$ cat config.mk
export PLATFORM = asap7
export DESIGN_NAME = async_fifo_wr_arbiter
export DESIGN_NICKNAME = d
export VERILOG_FILES = /design/src/rtl/async_fifo_pkg.sv /design/src/rtl/async_fifo_rr_picker.sv /design/src/rtl/async_fifo_wr_arbiter.sv
export SDC_FILE = /design/constraint.sdc
export NUM_CORES = 1
export LEC_CHECK = 0
export BUFFER_PORTS_ARGS = -buffer_cell BUFx4_ASAP7_75t_R
export CORE_MARGIN = 1
export CORE_UTILIZATION = 40
export CORNER = BC
export DETAILED_ROUTE_END_ITERATION = 8
export GPL_TIMING_DRIVEN = 0
export PLACE_DENSITY = 0.75
export SYNTH_ARGS = -nofsm -noshare
export SYNTH_HDL_FRONTEND = slang
export SYNTH_SLANG_ARGS = --single-unit
$ cat constraint.sdc
# times in ps, capacitances in fF
create_clock -name wclk -period 460 [get_ports wclk]
set_clock_uncertainty 20 [all_clocks]
set_input_delay 23 -clock wclk [delete_from_list [all_inputs] [get_ports wclk]]
set_output_delay 23 -clock wclk [all_outputs]
set_load 10 [all_outputs]
$ cat src/rtl/async_fifo_pkg.sv
// Shared definitions for the async_fifo write-side arbiter: default sizes,
// arbiter state encoding and the rotating-priority search helper.
package async_fifo_pkg;

    localparam int FIFO_DATA_WIDTH = 8;
    localparam int ARB_NUM_REQ     = 4;
    localparam int ARB_BURST_LEN   = 4;

    // Widest requester vector the search helper handles.
    localparam int RR_MAX_REQ      = 8;

    typedef enum logic {
        ARB_S  = 1'b0,
        HOLD_S = 1'b1
    } arb_state_e;

    typedef struct packed {
        logic       found;
        logic [2:0] idx;
    } rr_pick_t;

    // First set bit of valid[n-1:0], searched from last+1 upward with wrap.
    // When nothing is valid, idx still points at last+1 so callers can show
    // the next candidate position.
    function automatic rr_pick_t rr_next(input logic [RR_MAX_REQ-1:0] valid,
                                         input logic [2:0]            last,
                                         input int                    n);
        rr_pick_t pick;
        int       j;
        j          = (int'(last) + 1) % n;
        pick.found = 1'b0;
        pick.idx   = 3'(j);
        for (int k = 1; k <= RR_MAX_REQ; k++) begin
            j = (int'(last) + k) % n;
            if ((k <= n) && !pick.found && valid[j]) begin
                pick.found = 1'b1;
                pick.idx   = 3'(j);
            end
        end
        return pick;
    endfunction

endpackage

$ cat src/rtl/async_fifo_rr_picker.sv
// Purely combinational rotating-priority picker. Given a request vector and
// the index served last, returns the next requester at or after last+1.
// Kept free of any write-side detail so a read-side scheduler can reuse it.
module async_fifo_rr_picker
    import async_fifo_pkg::*;
#(
    parameter int NUM_REQ = ARB_NUM_REQ
) (
    input  logic [NUM_REQ-1:0]         valid,
    input  logic [$clog2(NUM_REQ)-1:0] last,
    output logic [$clog2(NUM_REQ)-1:0] idx,
    output logic                       found
);

    localparam int IDW = $clog2(NUM_REQ);

    rr_pick_t pick;

    // Zero-extend into the helper's fixed width and narrow the result back.
    always_comb begin
        pick  = rr_next(RR_MAX_REQ'(valid), 3'(last), NUM_REQ);
        idx   = IDW'(pick.idx);
        found = pick.found;
    end

endmodule

$ cat src/rtl/async_fifo_wr_arbiter.sv
// Round-robin, burst-bounded arbiter sharing the async_fifo write port among
// NUM_REQ producers in the wclk domain. Respects wfull so no write ever goes
// to a full FIFO; transfers are zero-latency (winc/wdata follow the winner
// combinationally). Optional statistics counters are built when
// ASYNC_FIFO_ARB_STATS_EN is defined.
module async_fifo_wr_arbiter
    import async_fifo_pkg::*;
#(
    parameter int NUM_REQ    = ARB_NUM_REQ,
    parameter int DATA_WIDTH = FIFO_DATA_WIDTH,
    parameter int BURST_LEN  = ARB_BURST_LEN
) (
    input  logic                          wclk,
    input  logic                          wrst,
    input  logic [NUM_REQ-1:0]            req_valid,
    input  logic [NUM_REQ*DATA_WIDTH-1:0] req_data,
    output logic [NUM_REQ-1:0]            req_ready,
    input  logic                          wfull,
    output logic                          winc,
    output logic [DATA_WIDTH-1:0]         wdata,
    output logic [$clog2(NUM_REQ)-1:0]    grant_id,
    output logic                          busy
`ifdef ASYNC_FIFO_ARB_STATS_EN
    ,
    output logic [15:0]                   stall_cnt,
    output logic [31:0]                   beat_cnt_total
`endif
);

    localparam int IDW = $clog2(NUM_REQ);
    localparam int BCW = $clog2(BURST_LEN + 1);

    arb_state_e     state_q, state_d;
    logic [IDW-1:0] owner_q, owner_d;
    logic [IDW-1:0] last_id_q, last_id_d;
    logic [BCW-1:0] beat_cnt_q, beat_cnt_d;

    logic [IDW-1:0] arb_idx;
    logic           arb_found;
    logic [IDW-1:0] cand;
    logic           cand_valid;
    logic           owner_valid;
    logic           fire;

    async_fifo_rr_picker #(
        .NUM_REQ (NUM_REQ)
    ) u_picker (
        .valid (req_valid),
        .last  (last_id_q),
        .idx   (arb_idx),
        .found (arb_found)
    );

    // Candidate selection, write strobe and per-producer accept.
    // Everything is forced inactive while wrst is high so an in-flight beat
    // is dropped the moment reset asserts.
    always_comb begin
        cand        = (state_q == HOLD_S) ? owner_q : arb_idx;
        cand_valid  = 1'b0;
        owner_valid = 1'b0;
        wdata       = req_data[DATA_WIDTH-1:0];
        for (int i = 0; i < NUM_REQ; i++) begin
            if (cand == IDW'(i)) begin
                cand_valid = req_valid[i];
                wdata      = req_data[i*DATA_WIDTH +: DATA_WIDTH];
            end
            if (owner_q == IDW'(i)) begin
                owner_valid = req_valid[i];
            end
        end

        fire = cand_valid && !wfull && !wrst &&
               ((state_q == HOLD_S) || arb_found);

        req_ready = '0;
        for (int i = 0; i < NUM_REQ; i++) begin
            req_ready[i] = fire && (cand == IDW'(i));
        end

        winc     = fire;
        grant_id = wrst ? '0 : cand;
        busy     = (state_q == HOLD_S) && !wrst;
    end

    // Next-state: open a burst on an ARB fire, count beats in HOLD, and
    // release on burst completion or when the owner stops requesting.
    // Stalls on wfull leave every register untouched.
    always_comb begin
        state_d    = state_q;
        owner_d    = owner_q;
        last_id_d  = last_id_q;
        beat_cnt_d = beat_cnt_q;

        case (state_q)
            ARB_S: begin
                if (fire) begin
                    if (BURST_LEN == 1) begin
                        last_id_d = cand;
                    end else begin
                        owner_d    = cand;
                        beat_cnt_d = BCW'(1);
                        state_d    = HOLD_S;
                    end
                end
            end
            HOLD_S: begin
                if (!owner_valid) begin
                    last_id_d  = owner_q;
                    beat_cnt_d = '0;
                    state_d    = ARB_S;
                end else if (fire) begin
                    if ((int'(beat_cnt_q) + 1) == BURST_LEN) begin
                        last_id_d  = owner_q;
                        beat_cnt_d = '0;
                        state_d    = ARB_S;
                    end else begin
                        beat_cnt_d = beat_cnt_q + BCW'(1);
                    end
                end
            end
            default: begin
                state_d = ARB_S;
            end
        endcase
    end

    // Arbiter registers; last_id resets to the top index so producer 0 is
    // searched first after reset.
    always_ff @(posedge wclk or posedge wrst) begin
        if (wrst) begin
            state_q    <= ARB_S;
            owner_q    <= '0;
            last_id_q  <= IDW'(NUM_REQ - 1);
            beat_cnt_q <= '0;
        end else begin
            state_q    <= state_d;
            owner_q    <= owner_d;
            last_id_q  <= last_id_d;
            beat_cnt_q <= beat_cnt_d;
        end
    end

`ifdef ASYNC_FIFO_ARB_STATS_EN
    logic [15:0] stall_cnt_q, stall_cnt_d;
    logic [31:0] beat_cnt_total_q, beat_cnt_total_d;

    // Saturating count of cycles where someone wants to write but the FIFO
    // is full, and a wrapping count of accepted beats.
    always_comb begin
        stall_cnt_d      = stall_cnt_q;
        beat_cnt_total_d = beat_cnt_total_q;
        if ((|req_valid) && wfull && (stall_cnt_q != 16'hFFFF)) begin
            stall_cnt_d = stall_cnt_q + 16'd1;
        end
        if (fire) begin
            beat_cnt_total_d = beat_cnt_total_q + 32'd1;
        end
    end

    // Statistics registers.
    always_ff @(posedge wclk or posedge wrst) begin
        if (wrst) begin
            stall_cnt_q      <= '0;
            beat_cnt_total_q <= '0;
        end else begin
            stall_cnt_q      <= stall_cnt_d;
            beat_cnt_total_q <= beat_cnt_total_d;
        end
    end

    assign stall_cnt      = stall_cnt_q;
    assign beat_cnt_total = beat_cnt_total_q;
`endif

endmodule

Yosys cells after proc, flatten, opt, wreduce, memory -nomap -nowiden

Cells that the tools add are included.

Logic and storage cells: 98
Output and inout port bits: 16
Flip-flop bits (word level): 8

Magnitude comparators: 4
Equal/unequal tests: 11
Bitwise logic cells: 5
Mux-type cells: 42
Add/subtract/negate cells: 6
Reduce and logical (&&, ||, !) cells: 26

Operator list:

| operator                                                                      | number |
|---|---|
| 8-bit two-way mux                                                             | 3 |
| 3-bit by 5-bit less-than comparator with 1-bit output (second input constant) | 4 |
| 1-bit two-way mux                                                             | 20 |
| 4-bit two-way mux                                                             | 4 |
| 1-bit binary-select mux with 3-bit select                                     | 4 |
| 3-bit two-way mux                                                             | 4 |
| 1-bit logical AND                                                             | 11 |
| 2-bit two-way mux                                                             | 5 |
| 2-bit == test (second input constant)                                         | 4 |
| 2-bit OR reduction                                                            | 4 |
| 3-bit one-hot mux with 2 select lines                                         | 1 |
| 1-bit zero test                                                               | 5 |
| 2-bit by 1-bit adder with 2-bit output (second input constant)                | 2 |
| 2-bit adder (second input constant)                                           | 2 |
| 3-bit by 1-bit adder with 4-bit output (second input constant)                | 1 |
| 1-bit AND (first input constant)                                              | 4 |
| 2-bit by 1-bit == test with 1-bit output (second input constant)              | 2 |
| 4-bit by 3-bit == test with 1-bit output (second input constant)              | 1 |
| 2-bit zero test                                                               | 2 |
| 2-bit inequality test (second input constant)                                 | 2 |
| 2-bit AND reduction                                                           | 2 |
| 3-bit by 1-bit adder with 3-bit output (second input constant)                | 1 |
| 3-bit inequality test (second input constant)                                 | 1 |
| 3-bit AND reduction                                                           | 1 |
| 4 further kinds                                                               | 4 |

Longest topological paths before layout

Gate-level depths: netlist of run 1.

Depth in word-level cells: 28
Gate-level depth with buffers: 9
Mapped depth without buffers: 7

Modules after synthesis

Synthesis of run 1 repeated with hierarchy kept, for this count alone.

Cell total of the unflattened synthesis: 146
Area total of the unflattened synthesis: 16.461 um^2

By module, submodules not included:

| module                | seq. area each (um^2) | cells an instance | area an instance (um^2) | times used |
|---|---|---|---|---|
| async_fifo_wr_arbiter | 3.033                 | 131               | 14.974                  | 1 |
| async_fifo_rr_picker  | 0.000                 | 15                | 1.487                   | 1 |

Least setup slack after synthesis of run 1

No wires, ideal clock.

Path kind: register -> output
Start: register last_id_q[1]
End: output port req_ready[3]
Arrival time: 244.2 ps
Stages on the path, launching flop included: 9
Setup slack: 172.8 ps
Cell sequence: DFFASRHQNx1 -> XNOR2x1 -> OA21x2 -> OR3x2 -> AO21x2 -> BUFx3 -> AOI21x1 -> AND2x4 -> AND3x1

Word-level cells in the longest chain between the ends: 26

Ends and longest elaborated chain:

| element                                              | RTL line                                   | RTL |
|---|---|---|
| start: declaration                                   | async_fifo_wr_arbiter.sv:35                | `logic [IDW-1:0] last_id_q, last_id_d;` |
| start signal: assignment                             | async_fifo_wr_arbiter.sv:133               | `last_id_q <= IDW'(NUM_REQ - 1);` |
| start signal: assignment                             | async_fifo_wr_arbiter.sv:138               | `last_id_q <= last_id_d;` |
| 2-bit by 1-bit adder with 2-bit output               | async_fifo_pkg.sv:30, async_fifo_pkg.sv:34 |  |
| 2-bit OR reduction (no source line)                  | -                                          |  |
| 1-bit AND (no source line)                           | -                                          |  |
| 1-bit binary-select mux with 3-bit select            | async_fifo_pkg.sv:35                       | `if ((k <= n) && !pick.found && valid[j]) begin` |
| 1-bit two-way mux (implied by the code) (2 in a row) | async_fifo_pkg.sv:35                       |  |
| 4-bit two-way mux                                    | async_fifo_pkg.sv:35                       |  |
| 1-bit zero test                                      | async_fifo_pkg.sv:35                       |  |
| 1-bit logical AND                                    | async_fifo_pkg.sv:35                       |  |
| [6 not listed]                                       | -                                          |  |
| 4-bit two-way mux (*)                                | async_fifo_pkg.sv:35                       |  |
| 2-bit two-way mux                                    | async_fifo_wr_arbiter.sv:58                | `cand = (state_q == HOLD_S) ? owner_q : arb_idx;` |
| 2-bit zero test                                      | async_fifo_wr_arbiter.sv:63                | `if (cand == IDW'(i)) begin` |
| 1-bit two-way mux (4 in a row)                       | async_fifo_wr_arbiter.sv:63                |  |
| 1-bit logical AND (2 in a row)                       | async_fifo_wr_arbiter.sv:72                | `fire = cand_valid && !wfull && !wrst &&` |
| 1-bit logical AND (*)                                | async_fifo_wr_arbiter.sv:72                |  |
| via winc                                             | async_fifo_wr_arbiter.sv:19                | `output logic winc,` |
| 1-bit logical AND (*)                                | async_fifo_wr_arbiter.sv:77                | `req_ready[i] = fire && (cand == IDW'(i));` |
| end: declaration                                     | async_fifo_wr_arbiter.sv:17                | `output logic [NUM_REQ-1:0] req_ready,` |

The timed path passes the listed nets; every way through them passes the cells marked *. The select of a mux whose other input is x is not followed.

Final worst setup path of run 1

Start: register last_id_q[1]
End: output port wdata[4]

Word-level cells in the longest chain between the ends: 21

Ends and longest elaborated chain:

| element                                              | RTL line                                   | RTL |
|---|---|---|
| 2-bit by 1-bit adder with 2-bit output               | async_fifo_pkg.sv:30, async_fifo_pkg.sv:34 |  |
| 2-bit OR reduction (no source line)                  | -                                          |  |
| 1-bit AND (no source line)                           | -                                          |  |
| 1-bit binary-select mux with 3-bit select            | async_fifo_pkg.sv:35                       |  |
| 1-bit two-way mux (implied by the code) (2 in a row) | async_fifo_pkg.sv:35                       |  |
| 4-bit two-way mux                                    | async_fifo_pkg.sv:35                       |  |
| 1-bit zero test                                      | async_fifo_pkg.sv:35                       |  |
| 1-bit logical AND                                    | async_fifo_pkg.sv:35                       |  |
| [3 not listed]                                       | -                                          |  |
| 4-bit two-way mux                                    | async_fifo_pkg.sv:35                       |  |
| 1-bit zero test                                      | async_fifo_pkg.sv:35                       |  |
| 1-bit logical AND                                    | async_fifo_pkg.sv:35                       |  |
| 4-bit two-way mux (*)                                | async_fifo_pkg.sv:35                       |  |
| 2-bit two-way mux (*)                                | async_fifo_wr_arbiter.sv:58                |  |
| 2-bit by 1-bit == test with 1-bit output             | async_fifo_wr_arbiter.sv:63                |  |
| 8-bit two-way mux (2 in a row)                       | async_fifo_wr_arbiter.sv:63                |  |
| 8-bit two-way mux (*)                                | async_fifo_wr_arbiter.sv:63                |  |
| end: declaration                                     | async_fifo_wr_arbiter.sv:20                | `output logic [DATA_WIDTH-1:0] wdata,` |

Mark *: on every way between the ends. The rest lies on a longest branch, timed or not. The select of a mux whose other input is x is not followed.

==> summary.txt, run 1 <==
Flow run
  – Max Cap Viol: 0

Critical path
  – Critical Path Fanout Max: 10
  – Critical Path Start: last_id_q[1]$_DFFE_PP1P_
  – Worst r2r dst: beat_cnt_q[0]$_DFFE_PP0P_
  – Worst path arrival time: 287 ps
  – CP delay by family, top: compound AO/OA/AOI/OAI gates
  – Worst path cell trace: INVx1 > AO22x2 > AOI22x1 > OA21x2 > BUFx2 > AND2x2 > OA21x2 > AO21x1 > BUFx4
  – CP Depth: 9
  – Worst R2R Setup Slack: 188 ps
  – Worst path most repeated cell: OA21x2
  – CP required: 417 ps
  – Critical setup path kind: flip-flop to output pin
  – Worst path bufs/invs: 3
  – Crit path largest cell delay: 60 ps
  – CP Capture Type: output pin
  – Slowest CP cell: DFFASRHQNx1
  – Worst reg2reg path depth: 8
  – RR Startpoint: last_id_q[1]$_DFFE_PP1P_
  – Startpoint types: flip-flop
  – Worst setup path end: wdata[4]

Final layout
  – Area delta synth->final: 36.8%
  – Register area: 3.03 sq um
  – Fill cells: 266
  – Share of post-route cells with drive strength above 1: 61.9%
  – Multi-input logic area: 14.3 sq um
  – Finished Core Util: 57.4%
  – Most frequent cells in the layout: 51 x BUFx4, 28 x AND2x2, 18 x AO21x1, 16 x OA21x2, 12 x NOR2x1
  – Final net count: 277
  – Final non-filler cell total: 286
  – ANT cells: 0
  – Commonest non-fill, non-tap cell in the layout: BUFx4

Floorplanning
  – Starting Density: 41.9%
  – Cell Rows: 25
  – Ports: 55
  – Die height: 9.02 um
  – Core ar.: 47.0 sq um
  – Die footprint: 81.4 sq um
  – Die width: 9.02 um

Power
  – Power per cell area: 22900 nW/um^2
  – Worst IR drop on VDD: 3.32 mV
  – Pwr Total: 0.000618 W
  – Static Leak: 16.6 nW

Synthesis
  – Synth Cell Area: 19.7 sq um
  – Post-Syn Instances: 174
  – Ranking of synthesized cells by area: DFFASRHQNx1 15%, AND2x2 12%, OA21x2 8.3%, AO21x1 8.0%, OA211x2 6.5%
  – Count of different cell masters after synthesis: 36
  – Post-synthesis register bit count: 8
  – Post-synth top area share: 15.4%
  – Register area share after synthesis: 15.4%
  – Synth area leader: DFFASRHQNx1
  – Post-Syn Area per Cell: 0.113 sq um
  – Yosys warning total: 1

Route
  – Antenna Nets Post-Route: 0
  – Post-detailed-route DRC marker count: 0
  – WL final: 452 um
  – Detailed router's first-iteration violation count: 32
  – WL per Instance: 1.58 um
  – Via Count: 1741
  – Via-to-Cell Ratio: 6.09
  – Initial DRT Pass Iterations: 4

Timing
  – Relative slew slack: 80.5%
  – Post-layout min period: 330 ps
  – Setup_tns: 0 ps
  – Fmax: 3.03 GHz
  – PnR worst setup slack: 130 ps
  – Fin. Hold Viols: 0
  – RSZ-0062 raised after global routing: false
  – Final period utilization: 71.8%
  – Worst-margin pin slew: 62.5 ps
  – Final Setup Violations: 0
  – Slew Viols, Final: 0

Global routing
  – GRT Total Usage: 7.17%
  – Global route total overflow: 0
  – First-pass GRT wire length: 754 um
  – Pin count of the biggest net entering global routing: 11
  – Vias in the first global route: 1665

CTS
  – CTS tree: built
  – Clock transition at path regs: 12 ps
  – Post-CTS Setup Bufs: 0
  – Clock tree buffer depth: 2
  – H-Tree Depth: 1
  – CTS Sinks: 8
  – CTS buffer count: 3
  – Root buffer cell: BUFx2
  – Worst skew pair latency: 28 ps

Place
  – # port buffers: 51
  – Final HPWL from detailed placement: 373 um
  – Pre-CTS WS: 161 ps
  – GPL Wtd Cong: 0.509
  – Cells after DPL: 282

Outcome
  – Status: finished clean

Worst hold path
  – Worst hold path class: input pin to asynchronous set/reset pin
where the power goes:
part	switching (W)	internal, W
clock network	0.00000884	0.00000873
logic	0.000305	0.000247
registers	0.00000956	0.0000393
total	0.000323	0.000295
through the flow:
step / hold WS [ps] / cell area [sq um]
floorplan: 0.873 / 20.0
global placement: 24.2 / 26.7
detailed placement: 24.5 / 26.7
CTS: 7.07 / 27.0
global route: 8.65 / 27.0
finish: 6.69 / 27.0
state kept, by name, indices dropped and copies added (netlist names):
signal / count
last_id_q: 2
owner_q: 2
state_q: 1
beat_cnt_q: 3
worst min path at each step:
| stage | startpoint | end | slack [ps] | depth (start not counted) |
|---|---|---|---|---|
| after floorplan | wrst | beat_cnt_q[0]$_DFFE_PP0P_ | 0.9 | 1 |
| after global placement | wrst | state_q$_DFF_PP0_ | 24 | 2 |
| after detailed placement | wrst | state_q$_DFF_PP0_ | 24 | 2 |
| after CTS | wrst | owner_q[1]$_DFFE_PP0P_ | 7 | 3 |
| after global routing | wrst | state_q$_DFF_PP0_ | 9 | 3 |
| final | wrst | beat_cnt_q[0]$_DFFE_PP0P_ | 7 | 3 |
Yosys cell counts:
master / count
INVx4: 1
AO221x2: 1
AOI21x1: 5
BUFx2: 4
INVx2: 3
OR4x2: 2
BUFx3: 3
AOI22x1: 1
NOR2x2: 1
NOR2x1: 12
BUFx12f: 1
OR3x1: 3
OAI21x1: 2
NOR3x1: 1
AOI211x1: 3
OR3x2: 2
OA211x2: 11
AO33x2: 1
INVx1: 10
BUFx4f: 3
BUFx6f: 3
DFFASRHQNx1: 8
AO21x1: 18
OA31x2: 1
TIEHIx1: 1
AO211x2: 3
AND3x1: 7
NAND2x1: 10
OR4x1: 1
AO21x2: 3
OR2x4: 1
AND2x2: 28
XNOR2x1: 1
OA21x2: 16
AO22x2: 2
AND2x4: 1
cell families after synthesis:
| kind of cell | synth area share (%) |
|---|---|
| AND/OR/NAND/NOR | 32.2 |
| XOR/XNOR | 0.888 |
| other | 0.222 |
| flip-flops | 15.4 |
| buffers and inverters | 11.7 |
| AO/OA/AOI/OAI | 39.6 |
worst min-delay path, cell delays in order:
cell   delay (ps)
BUFx2          10
BUFx4          18
INVx1          26
repair_timing:
item	4_1_cts	5_1_grt
resized for setup	0	0
endpoints found under the setup margin	0	0
hold buffers	1	0
hold endpoints to repair	6	0
cell type report:
cell class              count  share of cell area, %
clock buffers               3                  0.811
flip-flops and latches      8                   11.2
inverters                  14                   2.59
well taps                  50                   5.41
multi-input cells         137                   53.1
repair buffers             52                   19.6
tie cells                   8                   1.30
plain buffers              14                   5.95
per-layer routing:
metal  share of wire (%)  GRT usage [%]  wire length (um)  up-vias
M7                     0              0                 0        -
M6                     0              0                 0        0
M5                   2.7           1.15                12        0
M4                    14           2.76                65       16
M3                    42           12.6               189      106
M2                    41           18.3               185      900
M1                     -              -                 -      719
(Power assumes the default switching activity.)
==> run 2: changes to the inputs <==
==> constraint.sdc (replaced) <==
# times in ps, capacitances in fF
create_clock -name wclk -period 311 [get_ports wclk]
set_clock_uncertainty 20 [all_clocks]
set_input_delay 15.55 -clock wclk [delete_from_list [all_inputs] [get_ports wclk]]
set_output_delay 15.55 -clock wclk [all_outputs]
set_load 10 [all_outputs]
==> run 2 against run 1 <==
  * Routed wire length grew 1.5%
  * Clock power grew 48%
  * Core utilization increased by 0.53 points
  * First-iteration DRC count decreased by 41%
  * Sequential share of layout area down 0.10 points
  * Non-clock buffer count is 3 higher
  * Critical path type unchanged
  * Cell count rose by 1.0%
  * Register-to-register slack worse by 140 ps
  * Largest power group unchanged
==> summary.txt, run 2 (same netlist as run 1, synthesis figures left out) <==
Critical path
  – Worst path arrival time: 270 ps (-17 ps)
  – Worst R2R Setup Slack: 49 ps (-139 ps)
  – Critical Path Fanout Max: 10 (unchanged)
  – Startpoint types: flip-flop
  – Critical setup path kind: flip-flop to output pin
  – CP required: 275 ps (-142 ps)
  – Worst reg2reg path depth: 9 (+1)
  – CP Capture Type: output pin

CTS
  – Clock transition at path regs: 12 ps (about the same)
  – CTS buffer count: 3 (unchanged)
  – CTS tree: built
  – H-Tree Depth: 1 (unchanged)
  – Cts repair resizes: 0 (unchanged)
  – Clock tree buffer depth: 2 (unchanged)
  – CTS Sinks: 8 (unchanged)
  – Root buffer cell: BUFx2
  – Worst skew pair latency: 28 ps (about the same)

Final layout
  – ANT cells: 0 (unchanged)
  – Fill cells: 266 (unchanged)
  – Share of post-route cells with drive strength above 1: 62.3% (+0.48 points)
  – Final net count: 280 (+1.1%)
  – Most frequent cells in the layout: 51 x BUFx4, 28 x AND2x2, 18 x AO21x1, 16 x OA21x2, 12 x NOR2x1
  – Final non-filler cell total: 289 (+1.0%)
  – Register area: 3.03 sq um (unchanged)
  – Most flops, register: beat_cnt_q
  – Largest register FFs: 3 (unchanged)
  – Multi-input logic area: 14.3 sq um (unchanged)
  – Biggest regs: beat_cnt_q (3), last_id_q (2), owner_q (2)
  – Commonest non-fill, non-tap cell in the layout: BUFx4
  – Area delta synth->final: 38.1%

Timing
  – Relative slew slack: 80.5% (about the same)
  – Fmax: 3.27 GHz
  – Slew Viols, Final: 0 (unchanged)
  – Fin. Hold Viols: 0 (unchanged)
  – WHS: 8.95 ps (+2.26 ps)
  – Worst-margin pin slew: 62.3 ps (-0.137 ps)
  – Post-layout min period: 306 ps
  – Final Setup Violations: 0 (unchanged)
  – Final period utilization: 98.4%

Global routing
  – M4 GRT Util: 2.76% (unchanged)
  – GR M2 Demand/Resource: 18.4% (+0.093 points)
  – GRT Total Usage: 7.22% (+0.055 points)
  – Grt M3 use: 12.8% (+0.16 points)
  – GRT Max-Usage Layer: M2
  – Vias in the first global route: 1680 (+0.90%)
  – Pin count of the biggest net entering global routing: 11 (unchanged)
  – First-pass GRT wire length: 759 um (+0.66%)
  – Global route total overflow: 0 (unchanged)

Place
  – # port buffers: 51 (unchanged)
  – GPL Wtd Cong: 0.509 (unchanged)
  – Cells after DPL: 282 (unchanged)
  – Final HPWL from detailed placement: 373 um (unchanged)

Floorplanning
  – Die height: 9.02 um (unchanged)
  – Cell Rows: 25 (unchanged)
  – Die width: 9.02 um (unchanged)
  – Ports: 55 (unchanged)
  – Starting Density: 41.9% (unchanged)
  – Core ar.: 47.0 sq um (unchanged)
  – Die footprint: 81.4 sq um (unchanged)

Flow run
  – Max Cap Viol: 0 (unchanged)

Worst hold path
  – Hold depth: 4
  – Worst hold path class: input pin to flip-flop

Power
  – Power per cell area: 33900 nW/um^2 (+48%)
  – Static Leak: 16.8 nW (+1.0%)
  – Worst IR drop on VDD: 4.89 mV (+47%)

Route
  – Detailed router's first-iteration violation count: 19 (-41%)
  – Via Count: 1745 (+0.23%)
  – Post-detailed-route DRC marker count: 0 (unchanged)
  – Initial DRT Pass Iterations: 2 (-2)
  – WL final: 459 um (+1.5%)
  – Via-to-Cell Ratio: 6.04 (-0.81%)
  – Antenna Nets Post-Route: 0 (unchanged)
  – WL per Instance: 1.59 um (+0.49%)

Outcome
  – Status: finished clean
-- run 2: what timing repair did --
item	CTS	global route
hold buffers	2	0
gates cloned	0	0
hold endpoints to repair	8	0
setup buffers	1	1
endpoints found under the setup margin	8	2
-- run 2: path summary, 6_finish.rpt --
kind                                        endpoint                 startpoint
max                                     req_ready[3]   last_id_q[0]$_DFFE_PP1P_
min                           owner_q[1]$_DFFE_PP0P_               req_valid[3]
max reg2reg                beat_cnt_q[0]$_DFFE_PP0P_   last_id_q[1]$_DFFE_PP1P_
min reg2reg                beat_cnt_q[2]$_DFFE_PP0P_  beat_cnt_q[2]$_DFFE_PP0P_
max in group asynchronous   last_id_q[0]$_DFFE_PP1P_                       wrst
min in group asynchronous  beat_cnt_q[0]$_DFFE_PP0P_                       wrst
-- run 2: per-layer routing --
metal,vias up,routed length [um]
M7,-,0
M6,0,0
M5,0,12
M4,16,65
M3,99,194
M2,905,186
M1,725,-
-- run 2: final cells by class --
cell class | count | area share (%)
Timing Repair Buffer | 55 | 20.3
Buffer | 14 | 5.89
Sequential cell | 8 | 11.1
Inverter | 14 | 2.57
Multi-Input combinational cell | 137 | 52.7
Tap cell | 50 | 5.36
Clock buffer | 3 | 0.803
Tie cell | 8 | 1.29
-- run 2: power breakdown --
| part | internal, W | switching, W |
|---|---|---|
| registers | 0.0000580 | 0.0000104 |
| clock network | 0.0000129 | 0.0000132 |
| logic | 0.000371 | 0.000456 |
| total | 0.000442 | 0.000480 |
-- run 2: critical path, stage by stage (launching register included) --
cell         delay [ps]
DFFASRHQNx1          42
BUFx4f               21
XNOR2x1              17
OA21x2               13
OR3x2                27
AO21x2               23
BUFx3                21
AOI21x1              15
AND2x4               19
AND3x1               18
BUFx4                25
-- run 2: stage by stage --
step	utilization (%)	setup slack [ps]	setup TNS, ps	power [W]	cell area [sq um]
after floorplan	-	31.2	0	0.000743	20.0
final	57.9	5.11	0	0.000921	27.2
after CTS	57.7	3.06	0	0.000921	27.1
after global routing	57.9	-1.89	-1.89	0.000951	27.2
after detailed placement	56.7	19.1	0	0.000891	26.7
after global placement	56.7	19.0	0	0.000890	26.7
==> run 3: changes to the inputs <==
--- a/config.mk
+++ b/config.mk
@@ -5,13 +5,14 @@
 export SDC_FILE = /design/constraint.sdc
 export NUM_CORES = 1
 export LEC_CHECK = 0
+export ABC_AREA = 1
 export BUFFER_PORTS_ARGS = -buffer_cell BUFx4_ASAP7_75t_R
 export CORE_MARGIN = 1
 export CORE_UTILIZATION = 40
 export CORNER = BC
 export DETAILED_ROUTE_END_ITERATION = 8
 export GPL_TIMING_DRIVEN = 0
-export PLACE_DENSITY = 0.75
+export PLACE_DENSITY = 0.73
 export SYNTH_ARGS = -nofsm -noshare
 export SYNTH_HDL_FRONTEND = slang
 export SYNTH_SLANG_ARGS = --single-unit
==> run 3 against run 2 <==
  * Setup slack got worse by 54 ps
  * Sequential cell count did not move
  * The flow now finishes with violations (negative setup slack)
  * Via count rose by 20%
  * Non-clock buffer count is 24 higher
  * Synthesized cell count rose by 24%
  * Synthesized area rose by 20%
  * Hold slack got worse by 6.4 ps
  * Maximum frequency down 15%
  * Critical path depth is 8 higher
==> summary.txt, run 3 <==
Final layout
  – Final net count: 352 (+26%)
  – Area delta synth->final: 52.6%
  – Largest register FFs: 3 (unchanged)
  – Final non-filler cell total: 367 (+27%)
  – Commonest non-fill, non-tap cell in the layout: BUFx4
  – Share of post-route cells with drive strength above 1: 48.6% (-14 points)
  – ANT cells: 0 (unchanged)
  – Biggest regs: beat_cnt_q (3), last_id_q (2), owner_q (2)
  – Most frequent cells in the layout: 38 x BUFx4, 29 x INVx1, 27 x BUFx3, 26 x NAND2x1, 24 x NOR2x1
  – Fill cells: 321 (+21%)
  – Most flops, register: beat_cnt_q

Global routing
  – GRT Total Usage: 7.90% (+0.68 points)
  – Global route total overflow: 0 (unchanged)
  – Pin count of the biggest net entering global routing: 11 (unchanged)
  – First-pass GRT wire length: 951 um (+25%)
  – Vias in the first global route: 2230 (+33%)

Critical path
  – Worst setup path end: wdata[7]
  – CP required: 275 ps (about the same)
  – Critical setup path kind: flip-flop to output pin
  – Worst path most repeated cell: BUFx6f
  – CP Capture Type: output pin
  – Worst path arrival time: 325 ps (+54 ps)
  – Slowest CP cell: DFFASRHQNx1
  – Worst R2R Setup Slack: -30 ps (-79 ps)
  – RR Startpoint: last_id_q[0]$_DFFE_PP1P_
  – Critical Path Fanout Max: 8 (-2)
  – Worst path cell trace: BUFx6f > BUFx12f > NOR2x2 > NOR2x1 > NAND2x1 > NAND2x2 > BUFx3 > NOR2x1 > AOI21x1 > AOI21x1 > OAI21x1 > NAND2x2 > NOR2x2 > BUFx6f > OA21x2 > NAND2x1 > AO22x2 > BUFx6f
  – Worst reg2reg path depth: 20 (+11)
  – Worst r2r dst: last_id_q[1]$_DFFE_PP1P_
  – Critical Path Start: last_id_q[0]$_DFFE_PP1P_
  – Crit path largest cell delay: 42 ps (about the same)
  – Startpoint types: flip-flop

Outcome
  – Status: finished with violations
  – Violations in the final reports: negative setup slack

CTS
  – CTS buffer count: 3 (unchanged)
  – CTS tree: built
  – Clock transition at path regs: 11 ps (about the same)
  – Root buffer cell: BUFx2
  – H-Tree Depth: 1 (unchanged)
  – CTS Sinks: 8 (unchanged)
  – Worst skew pair latency: 27 ps (about the same)
  – Clock tree buffer depth: 2 (unchanged)

Timing
  – Fin. Hold Viols: 0 (unchanged)
  – Relative slew slack: 82.7% (+2.2 points)
  – Slew Viols, Final: 0 (unchanged)
  – Final period utilization: 116% (+17 points)
  – PnR worst setup slack: -49.1 ps (-54.2 ps)
  – Post-layout min period: 360 ps (+54.2 ps)
  – Worst-margin pin slew: 55.2 ps (-7.12 ps)
  – RSZ-0062 raised after global routing: true
  – Fmax: 2.78 GHz (-15%)
  – Final Setup Violations: 23 (+23)
  – Setup_tns: -827 ps (-827 ps)

Place
  – Pre-CTS WS: -54.2 ps (-73.3 ps)
  – GPL Wtd Cong: 0.532 (+4.5%)
  – Cells after DPL: 332 (+18%)
  – # port buffers: 53 (+3.9%)
  – Final HPWL from detailed placement: 430 um (+15%)

Route
  – WL per Instance: 1.51 um (-5.0%)
  – Via Count: 2089 (+20%)
  – Via-to-Cell Ratio: 5.69 (-5.7%)
  – Antenna Nets Post-Route: 0 (unchanged)
  – Detailed router's first-iteration violation count: 37 (+18)
  – WL final: 554 um (+21%)
  – Post-detailed-route DRC marker count: 0 (unchanged)
  – Initial DRT Pass Iterations: 3 (+1)

Synthesis
  – Register area share after synthesis: 12.8% (-2.5 points)
  – Post-synth top area share: 12.8% (-2.5 points)
  – Ys flop type: DFFASRHQNx1
  – Xor-xnor portion of the synthesized cell area: 1.36% (+0.47 points)
  – Post-synthesis compound-gate area fraction: 32.9% (-6.6 points)
  – Ranking of synthesized cells by area: DFFASRHQNx1 13%, NAND2x1 12%, OAI21x1 11%, NOR2x1 11%, AOI21x1 8.9%
  – Cell with the most instances after synthesis: NAND2x1
  – Post-Syn Instances: 216 (+24%)
  – Count of different cell masters after synthesis: 28 (-22%)
  – Largest family of logic cells by synthesized area: simple AND/OR/NAND/NOR gates
  – Post-synth ARST share: 100% (unchanged)
  – Post-synth top cells: 32 x NAND2x1, 31 x INVx1, 30 x NOR2x1
  – Yosys warning total: 1 (unchanged)
  – Post-synthesis register bit count: 8 (unchanged)
  – Synth area leader: DFFASRHQNx1
  – Post-Syn Area per Cell: 0.109 sq um (-3.5%)
  – Adder-cell area share of the yosys netlist: 0% (unchanged)
  – Synth Cell Area: 23.6 sq um (+20%)
  – Simple-gate area share of the yosys netlist: 42.1% (+9.8 points)

Floorplanning
  – Ports: 55 (unchanged)
  – Die height: 9.68 um (+7.3%)
  – Cell Rows: 28 (+12%)
  – Core ar.: 57.6 sq um (+22%)
  – Die footprint: 93.7 sq um (+15%)
  – Die width: 9.68 um (+7.3%)
  – Starting Density: 41.0% (-0.91 points)

Worst hold path
  – Worst hold path class: input pin to asynchronous set/reset pin

Flow run
  – Max Cap Viol: 0 (unchanged)
==> run 3: through the flow <==
step                      cell area, sq um  util, %  hold WS (ps)
after global routing                  36.0     62.6          3.19
after global placement                31.2     54.2          15.4
after floorplan                       24.1        -          11.8
final                                 36.0     62.6          2.58
after CTS                             35.6     61.9          2.59
after detailed placement              31.2     54.2          16.0
==> run 3: cell type report <==
class                      instances  area [sq um]  share of cell area [%]
buffer                             8          1.14                    3.16
tap                               56          1.63                    4.53
sequential                         8          3.03                    8.42
timing repair buffer              85          9.20                    25.5
inverter                          34          1.65                    4.57
multi-input combinational        165          18.8                    52.2
clock buffer                       3         0.219                   0.607
tie                                8         0.350                   0.971
==> run 3: metal layers <==
layer | GRT usage [%] | vias to the layer above | wire (um)
M1 | - | 883 | -
M2 | 15.8 | 1081 | 196
M3 | 17.2 | 97 | 279
M4 | 3.69 | 28 | 54
M5 | 1.36 | 0 | 24
M6 | 0 | 0 | 0
M7 | 0 | - | 0
==> run 3: logic make-up (layout without fill, tap and decap cells) <==
| family | Yosys count | count (layout) |
|---|---|---|
| buffers and inverters | 42 | 130 |
| DFF | 8 | 8 |
| AOI/OAI and AO/OA | 69 | 69 |
| other | 1 | 8 |
| and+or+nand+nor | 94 | 94 |
| xor gates and xnor gates | 2 | 2 |
==> run 3: worst min path at each step <==
stage	from	end	depth (start not counted)
floorplan	wrst	beat_cnt_q[0]$_DFFE_PP0P_	2
global placement	wrst	owner_q[0]$_DFFE_PP0P_	2
detailed placement	wrst	owner_q[1]$_DFFE_PP0P_	2
CTS	wrst	owner_q[1]$_DFFE_PP0P_	3
global route	wrst	owner_q[1]$_DFFE_PP0P_	3
finish	wrst	owner_q[1]$_DFFE_PP0P_	3
==> run 3: worst max-delay path: cells and delay by family (launching register included) <==
kind	cells	cell delay, ps
AND/OR/NAND/NOR	8	101
flip-flops	1	42
buffers and inverters	5	85
AO/OA/AOI/OAI	5	64
==> run 3: timing repair <==
action                                 4_1_cts  5_1_grt
gates cloned                                 2        0
hold buffers                                 1        0
gates resized for setup                     62        0
setup endpoints to repair                   23       23
pin swaps                                   36        5
endpoints found under the hold margin        8        0
setup buffers                               24        6
Power of run 3 is left out: the tool's default activity adds up to more than one toggle a clock period on the data nets, which glitch-free logic cannot reach.
